--- config.mk ---
export PLATFORM = ihp-sg13g2
export DESIGN_NAME = reg_alu_ctrl
export DESIGN_NICKNAME = d
export VERILOG_FILES = /design/src/rtl/reg_alu_ctrl_pkg.sv /design/src/rtl/reg_alu_ctrl_decode.sv /design/src/rtl/reg_alu_ctrl.sv
export SDC_FILE = /design/constraint.sdc
export NUM_CORES = 1
export LEC_CHECK = 0
export ABC_AREA = 1
export CORE_MARGIN = 22
export CORE_UTILIZATION = 45
export DETAILED_ROUTE_END_ITERATION = 8
export DONT_BUFFER_PORTS = 1
export PLACE_DENSITY = 0.62
export REMOVE_ABC_BUFFERS = 1
export SYNTH_ARGS = -nofsm -noshare
export SYNTH_HDL_FRONTEND = slang
export SYNTH_HIERARCHICAL = 1
export SYNTH_SLANG_ARGS = --single-unit
--- constraint.sdc ---
create_clock -name clk -period 1 [get_ports clk]
set_input_delay 0.05 -clock clk [delete_from_list [all_inputs] [get_ports clk]]
set_output_delay 0.05 -clock clk [all_outputs]
set_load 0.01 [all_outputs]
--- src/rtl/reg_alu_ctrl_pkg.sv ---
`default_nettype none
// ============================================================================
// Module   : reg_alu_ctrl_pkg
// Brief    : Opcodes, ALU ops, FSM encoding and control bundle for reg_alu_ctrl
// Revision : 1.0
// ============================================================================
package reg_alu_ctrl_pkg;

  localparam int DATA_W  = 16;
  localparam int ADDR_W  = 3;
  localparam int STATE_W = 3;

  localparam logic [1:0] OPC_LDI = 2'b00;
  localparam logic [1:0] OPC_ALU = 2'b01;
  localparam logic [1:0] OPC_RD  = 2'b10;
  localparam logic [1:0] OPC_RSV = 2'b11;

  localparam logic [1:0] ALU_ADD = 2'b00;
  localparam logic [1:0] ALU_SUB = 2'b01;
  localparam logic [1:0] ALU_AND = 2'b10;
  localparam logic [1:0] ALU_OR  = 2'b11;

  typedef logic [STATE_W-1:0] state_t;

  localparam state_t ST_FETCH = 3'd0;
  localparam state_t ST_IMM   = 3'd1;
  localparam state_t ST_WRITE = 3'd2;
  localparam state_t ST_EXEC  = 3'd3;
  localparam state_t ST_READ  = 3'd4;
  localparam state_t ST_RESP  = 3'd5;

  typedef struct packed {
    logic              sel;
    logic              wr;
    logic [1:0]        op;
    logic [ADDR_W-1:0] rd_addr_a;
    logic [ADDR_W-1:0] rd_addr_b;
    logic [ADDR_W-1:0] wr_addr;
  } ctrl_t;

  function automatic logic [1:0] opcode_of(input logic [DATA_W-1:0] word);
    return word[15:14];
  endfunction

endpackage
`default_nettype wire

--- src/rtl/reg_alu_ctrl_decode.sv ---
`default_nettype none
// ============================================================================
// Module   : reg_alu_ctrl_decode
// Brief    : Maps FSM state plus latched instruction fields to datapath controls
// Revision : 1.0
// ============================================================================
module reg_alu_ctrl_decode
  import reg_alu_ctrl_pkg::*;
(
  input  logic         en,
  input  state_t       state,
  input  logic [13:3]  ir,
  output ctrl_t        ctrl
);

  always_comb begin
    ctrl = '0;
    // en low forces every control to its idle value, so reset never writes
    if (en) begin
      case (state)
        ST_WRITE: begin
          ctrl.wr      = 1'b1;
          ctrl.sel     = 1'b0;
          ctrl.wr_addr = ir[13:11];
        end
        ST_EXEC: begin
          ctrl.wr        = 1'b1;
          ctrl.sel       = 1'b1;
          ctrl.op        = ir[13:12];
          ctrl.rd_addr_a = ir[8:6];
          ctrl.rd_addr_b = ir[5:3];
          ctrl.wr_addr   = ir[11:9];
        end
        ST_READ: begin
          ctrl.rd_addr_a = ir[8:6];
          ctrl.rd_addr_b = ir[5:3];
        end
        default: ctrl = '0;
      endcase
    end
  end

endmodule
`default_nettype wire

--- src/rtl/reg_alu_ctrl.sv ---
`default_nettype none
// ============================================================================
// Module   : reg_alu_ctrl
// Brief    : Instruction sequencer driving the reg_alu register file / ALU
// Revision : 1.0
// ============================================================================
module reg_alu_ctrl
  import reg_alu_ctrl_pkg::*;
(
  input  logic              clk,
  input  logic              reset,
  input  logic              instr_valid,
  input  logic [DATA_W-1:0] instr,
  output logic              instr_ready,
  output logic              res_valid,
  output logic [DATA_W-1:0] res_a,
  output logic [DATA_W-1:0] res_b,
  input  logic              res_ready,
  output logic              carry,
  output logic              illegal,
  output logic              sel,
  output logic              wr,
  output logic [1:0]        op,
  output logic [ADDR_W-1:0] rd_addr_a,
  output logic [ADDR_W-1:0] rd_addr_b,
  output logic [ADDR_W-1:0] wr_addr,
  output logic [DATA_W-1:0] d_in,
  input  logic [DATA_W-1:0] d_out_a,
  input  logic [DATA_W-1:0] d_out_b,
  input  logic              cout
);

  state_t             r_state;
  state_t             w_next;
  logic [13:3]        r_ir;
  logic [DATA_W-1:0]  r_d_in;
  logic [DATA_W-1:0]  r_res_a;
  logic [DATA_W-1:0]  r_res_b;
  logic               r_carry;
  logic               r_illegal;
  logic               w_accept;
  ctrl_t              w_ctrl;

  assign w_accept = instr_valid && instr_ready;

  always_ff @(posedge clk) begin
    if (reset) r_state <= ST_FETCH;
    else       r_state <= w_next;
  end

  always_comb begin
    w_next = r_state;
    case (r_state)
      ST_FETCH: begin
        if (w_accept) begin
          case (opcode_of(instr))
            OPC_LDI: w_next = ST_IMM;
            OPC_ALU: w_next = ST_EXEC;
            OPC_RD:  w_next = ST_READ;
            default: w_next = ST_FETCH;
          endcase
        end
      end
      ST_IMM:   if (w_accept) w_next = ST_WRITE;
      ST_WRITE: w_next = ST_FETCH;
      ST_EXEC:  w_next = ST_FETCH;
      ST_READ:  w_next = ST_RESP;
      ST_RESP:  if (res_ready) w_next = ST_FETCH;
      default:  w_next = ST_FETCH;
    endcase
  end

  always_comb begin
    instr_ready = 1'b0;
    res_valid   = 1'b0;
    if (!reset) begin
      instr_ready = (r_state == ST_FETCH) || (r_state == ST_IMM);
      res_valid   = (r_state == ST_RESP);
    end
  end

  // Header lands in r_ir; the immediate word bypasses it into r_d_in
  always_ff @(posedge clk) begin
    if (reset) begin
      r_ir      <= '0;
      r_d_in    <= '0;
      r_res_a   <= '0;
      r_res_b   <= '0;
      r_carry   <= 1'b0;
      r_illegal <= 1'b0;
    end else begin
      if (w_accept && r_state == ST_FETCH) begin
        r_ir <= instr[13:3];
        if (opcode_of(instr) == OPC_RSV) r_illegal <= 1'b1;
      end
      if (w_accept && r_state == ST_IMM) r_d_in <= instr;
      if (r_state == ST_EXEC) r_carry <= cout;
      if (r_state == ST_READ) begin
        r_res_a <= d_out_a;
        r_res_b <= d_out_b;
      end
    end
  end

  reg_alu_ctrl_decode u_decode (
    .en    (!reset),
    .state (r_state),
    .ir    (r_ir),
    .ctrl  (w_ctrl)
  );

  assign sel       = w_ctrl.sel;
  assign wr        = w_ctrl.wr;
  assign op        = w_ctrl.op;
  assign rd_addr_a = w_ctrl.rd_addr_a;
  assign rd_addr_b = w_ctrl.rd_addr_b;
  assign wr_addr   = w_ctrl.wr_addr;
  assign d_in      = r_d_in;
  assign res_a     = r_res_a;
  assign res_b     = r_res_b;
  assign carry     = r_carry;
  assign illegal   = r_illegal;

endmodule
`default_nettype wire

# [Yosys cells after proc, flatten, opt, wreduce, memory -nomap -nowiden]
# Cells that the tools add are included.
[totals] regBits=64 word_cells=39 out_inout_bits=65 in_bits=53
[op_classes] n_eq_ne=11 n_reduce_logical=9 muxes=12
[ops] op="$mux 13" n=1
[ops] op="$pmux 3 s4" n=1
[ops] op="$mux 3" n=3
[ops] op="$pmux 3 s3" n=1
[ops] op="$eq 3x2->1 const B" n=2
[ops] op="$eq 3x3->1 const B" n=2
[ops] op="$mux 6" n=1
[ops] op="$ne 2x2->1 const B" n=3
[ops] op="$pmux 3 s2" n=1
[ops] op="$eq 2x2->1 const B" n=2
[ops] op="$pmux 2 s2" n=1
[ops] op="$eq 3x1->1 const B" n=1
[ops] op="$logic_and 1x1->1" n=3
[ops] op="$logic_not 3->1" n=1
[ops] op="$reduce_and 3->1" n=1
[ops] op="$eq 2x1->1 const B" n=1
[ops] op="$logic_not 2->1" n=1
[ops] op="$mux 1" n=2
[ops] op="$mux 2" n=1
[ops] op="$reduce_and 2->1" n=1
[ops] op="$reduce_or 2->1" n=1
[ops] op="$logic_or 1x1->1" n=1

# [Logic depth before layout (Yosys ltp)]
[depth] depth_word=6 depth_mapped=7 ltp_nobuf=7

# [Hierarchy]
# Netlist, hierarchy kept.
[modules_own_cells] module="reg_alu_ctrl" cells_per_inst=325 area_each_um2=5363.4 seq_area_each_um2=3135.3 n_inst=1
[modules_own_cells] module="reg_alu_ctrl_decode" cells_per_inst=27 area_each_um2=234.1 seq_area_each_um2=0.0 n_inst=1

# [Least setup slack after synthesis]
# OpenSTA, ideal clock, no wires.
[synth_path] path_kind="register -> register" startpoint="register r_state[2]" endpoint="register r_d_in[15] (netlist: d_in[15])" n_path_buf=2 setup_ps=120 setup_slack_ps=84 period_less_slack_ps=916 t_arrival_ps=796 required_ps=880 stages_incl_launch_ff=8 cell_sequence="dfrbpq_1 > nor3_2 > nand3_1 > buf_4 > buf_8 > nand2b_2 > nand2_1 > nor2_1"
[synth_via] elab_chain_cells=5
[synth_rtl] item="from (decl)" line="reg_alu_ctrl.sv:33" rtl="state_t r_state;"
[synth_rtl] item="from (signal assigned)" line="reg_alu_ctrl.sv:48" rtl="else r_state <= w_next;"
[synth_rtl] item="$eq 3x1->1 / $logic_not 3->1 (equally long branches)" line="reg_alu_ctrl.sv:77" rtl="instr_ready = (r_state == ST_FETCH) || (r_state == ST_IMM);"
[synth_rtl] item="$logic_or 1x1->1 *" line="reg_alu_ctrl.sv:77"
[synth_rtl] item="$mux 1 *" line="reg_alu_ctrl.sv:76" rtl="if (!reset) begin"
[synth_rtl] item="via instr_ready" line="reg_alu_ctrl.sv:14" rtl="output logic instr_ready,"
[synth_rtl] item="$logic_and 1x1->1 *" line="reg_alu_ctrl.sv:44" rtl="assign w_accept = instr_valid && instr_ready;"
[synth_rtl] item="$logic_and 1x1->1 *" line="reg_alu_ctrl.sv:96" rtl="if (w_accept && r_state == ST_IMM) r_d_in <= instr;"
[synth_rtl] item="to (signal assigned)" line="reg_alu_ctrl.sv:96"
[synth_rtl] item="to (decl)" line="reg_alu_ctrl.sv:36" rtl="logic [DATA_W-1:0] r_d_in;"
# Mark *: on every way through the listed nets, which the timed path passes. The rest lies on a longest branch.
# A chain may end at the register's enable or synchronous reset.

# [Worst setup path in the final report]
[layout_path] startpoint="register r_state[1]" endpoint="register r_d_in[3] (netlist: d_in[3])"
[layout_via] elab_chain_cells=5
[layout_rtl] item="$eq 3x1->1 / $logic_not 3->1 (equally long branches)" line="reg_alu_ctrl.sv:77, reg_alu_ctrl.sv:96"
[layout_rtl] item="$logic_or 1x1->1" line="reg_alu_ctrl.sv:77"
[layout_rtl] item="$mux 1" line="reg_alu_ctrl.sv:76"
[layout_rtl] item="$logic_and 1x1->1" line="reg_alu_ctrl.sv:44"
[layout_rtl] item="$logic_and 1x1->1 *" line="reg_alu_ctrl.sv:96"
# Every way passes the cells marked *; elsewhere a longest branch is shown, timed or not.

==> summary.txt <==
====================================================================================================
Result of the run                                                                       finished with violations
Failing checks                                                                          max-fanout violations, negative setup slack
Setup repair after global routing missed its margin                                             true
Antenna violations before repair                                                                   0
Hold depth                                                                                         5
Root Driver                                                                                    buf_4
GRT Metal3 Usage                                                                              11.21%
Number of max-fanout violations in the final report                                                1
TritonCTS clock tree                                                                            done
Hold WS                                                                                   0.01675 ns
CTS buffer count                                                                                  17
GRT Metal4 Usage                                                                                  0%
Yosys reg bits                                                                                    64
Buffer levels on the longest clock path                                                            2
Critical path fanouts, max                                                                         8
Data required, critical path                                                                 1.21 ns
Clock-pin slew reported for the worst setup and hold paths after clock tree synthesis        0.03 ns
GRT overflow                                                                                       0
Global placer's final weighted congestion                                                     0.5365
Net count of the finished layout                                                                 575
Net switching power                                                                         1.084 mW
Logic pwr share                                                                                10.1%
Area of the core                                                                         12210 sq um
Number of I/O pins                                                                               118
Metal2 Track Usage GR                                                                         18.83%
Post-layout min period                                                                      1.085 ns
Number of H-tree levels                                                                            4
Vias per cell                                                                                  5.102
Total setup violations reported at the end of the flow                                            36
Number of iterations in the first detailed-routing pass                                            4
Tap cell instance count                                                                            0
Worst supply voltage drop on vdd                                                            13940 uV
Layout area overhead                                                                          39.16%
Final WS setup                                                                           -0.08516 ns
Number of distinct library cells after synthesis                                                  23
Switching fraction of total power                                                             17.25%
Final clock period utilization by the worst path                                              108.5%
Total power                                                                                 6.283 mW
Die boundary width                                                                          155.5 um
Count of standard-cell rows                                                                       29
Ys Warns                                                                                           4
Netlist Area Pre-Place                                                                    5597 sq um
Number of remaining DRC errors                                                                     0
Area enclosed by the die boundary                                                        24190 sq um
WL final                                                                                    12890 um
Most used routing layer in global routing                                                     Metal2
Ant diodes                                                                                         0
Power per cell area                                                                     806.7 nW/um^2
Path depth of the worst reg2reg path                                                               9
Setup slack after placement                                                               0.01143 ns
Seq pwr share                                                                                  59.5%
Internal Pwr Total                                                                          5.199 mW
Worst max-slew margin expressed relative to the limit                                         92.30%
Post-route design area                                                                    7789 sq um
Die outline height                                                                          155.5 um
Slew at the pin with the worst max-slew slack                                              0.1930 ns
GRT Overall Usage                                                                             7.275%
Starting density of the core                                                                  45.85%
Antenna violation net count after detailed routing                                                 0
Count of vias placed by the detailed router                                                     2653
Syn_area_per_cell                                                                        15.90 sq um
Number of I/O port buffers                                                                         0
Half-perimeter wire length after detailed placement                                          9365 um
Data arrival at the endpoint of the critical path                                            1.29 ns
Maximum number of pins on one net before global-route repair                                      17
Number of clock sinks                                                                             64
Post-synthesis sequential area ratio                                                          56.01%
Static leakage                                                                              335.9 nW
Latest clock arrival within the worst-skew pair                                              0.33 ns
Synthesized netlist cell count                                                                   352
Hold WC Path Type                                                                       input pin to register
Dpl cell area                                                                             6196 sq um
Final worst clock skew                                                                   0.002543 ns
Wire length of the first global-routing pass                                                18990 um
Setup CP Type                                                                           register to register
Hold violation total from the final report                                                         0
Maximum frequency from static timing analysis                                             0.9215 GHz
Count of maximum capacitance violations                                                            0
Average wire per cell in the routed design                                                  24.79 um
Via count of the first global-routing pass                                                      2688
Fraction of layout cells with a size suffix above 1                                           17.12%
Count of pins over their slew limit                                                                0
Kind of start point of the critical path                                                    register
Setup crit end kind                                                                         register
Part of the total power dissipated in the clock network                                        30.4%
Number of DRC markers after the initial detailed-route iteration                                 152
====================================================================================================
## power groups by stage
| stage | Sequential, mW | Combinational (mW) | Clock, mW |
|---|---|---|---|
| floorplan | 3.75 | 0.280 | 0 |
| global placement | 3.77 | 0.393 | 0 |
| detailed placement | 3.77 | 0.404 | 0 |
| CTS | 3.74 | 0.597 | 1.95 |
| global route | 3.75 | 0.701 | 2.05 |
| finish | 3.74 | 0.637 | 1.91 |
## cells in the mapped netlist (all sizes together)
| cell type | n | area [sq um] |
|---|---|---|
| inv | 42 | 234.1 |
| nor2 | 61 | 446.3 |
| tiehi | 1 | 7.258 |
| and2 | 2 | 18.14 |
| nand3 | 7 | 63.50 |
| nor2b | 7 | 63.50 |
| or2 | 1 | 9.072 |
| nor3 | 3 | 41.73 |
| nor4 | 2 | 21.77 |
| dfrbpq | 64 | 3135 |
| nand2b | 27 | 321.1 |
| buf | 20 | 263.1 |
| a21oi | 38 | 344.7 |
| o21ai | 36 | 326.6 |
| nand2 | 41 | 301.2 |
## logic make-up after synthesis
| kind of cell | Yosys count | synth area share (%) |
|---|---|---|
| simple gates | 151 | 22.98 |
| compound gates | 74 | 11.99 |
| flops | 64 | 56.01 |
| buf+inv | 62 | 8.882 |
| other cells | 1 | 0.1297 |
## state kept, by name (all words and copies together), names as in the netlist
name / count
illegal: 1
d_in: 16
r_state: 3
r_ir: 11
res_b: 16
carry: 1
res_a: 16
## layout make-up
| class | count | area, sq um |
|---|---|---|
| Fill cell | 609 | 4418 |
| Inverter | 42 | 235.9 |
| Tie cell | 64 | 464.5 |
| Sequential cell | 64 | 3141 |
| Timing Repair Buffer | 108 | 1519 |
| Clock buffer | 17 | 391.9 |
| Multi-Input combinational cell | 225 | 2038 |
## worst max-delay path, cell delays in order (launching register included)
cell and delay, ns:
dfrbpq_2 0.19, buf_2 0.09, nor3_2 0.13, nand3_1 0.11, buf_4 0.11, buf_8 0.09, buf_8 0.08, nand2b_2 0.03
nand2_1 0.06, nor2_1 0.07
## cells in the final DEF (no fill, tap or decap)
cell	netlist	routed
tiehi	1	64
dfrbpq_1	64	61
nor2_1	60	57
dlygate4sd3_1	0	53
inv_1	41	40
nand2_1	40	39
o21ai_1	36	36
a21oi_1	38	35
buf_8	3	26
buf_1	3	24
buf_2	6	17
nand2b_2	14	14
nand2b_1	13	13
nand3_1	7	7
nor2b_2	0	6
nor2_2	1	4
buf_4	8	4
dfrbpq_2	0	3
a21oi_2	0	3
nor3_2	2	2
nor4_2	0	2
nand2_2	1	2
and2_2	0	2
nor2b_1	7	1
nor3_1	1	1
buf_16	0	1
or2_2	0	1
inv_2	0	1
inv_4	1	1
## per-layer routing
| layer | part of all wire, % | routed length (um) |
|---|---|---|
| Metal2 | 54 | 6954 |
| Metal3 | 44 | 5651 |
| Metal4 | 2.2 | 287 |
| Metal5 | 0 | 0 |
## repair_timing
action	4_1_cts	5_1_grt
resized for setup	32	13
pin swaps	2	7
endpoints found under the setup margin	16	72
setup buffers	9	4
endpoints found under the hold margin	64	0
hold buffers	53	0
## stage by stage
step | setup TNS, ns | utilization [%] | cells
final | -1.692 | 63.81 | 520
after global routing | -5.530 | 63.81 | 520
after CTS | -1.071 | 62.75 | 516
after detailed placement | 0 | 50.76 | 437
after global placement | 0 | 50.76 | 437
after floorplan | -36.97 | - | 395
## final timing paths
kind                           startpoint                endpoint  slack, ns
setup reg to reg  r_state[1]$_SDFFE_PP0P_    d_in[3]$_SDFFE_PP0P_      -0.09
setup / recovery  r_state[1]$_SDFFE_PP0P_    d_in[3]$_SDFFE_PP0P_      -0.09
hold / removal                instr_valid   r_ir[11]$_SDFFE_PP0P_       0.02
hold reg to reg    res_b[11]$_SDFFE_PP0P_  res_b[11]$_SDFFE_PP0P_       0.32
Power figures use the tool's default switching activity.
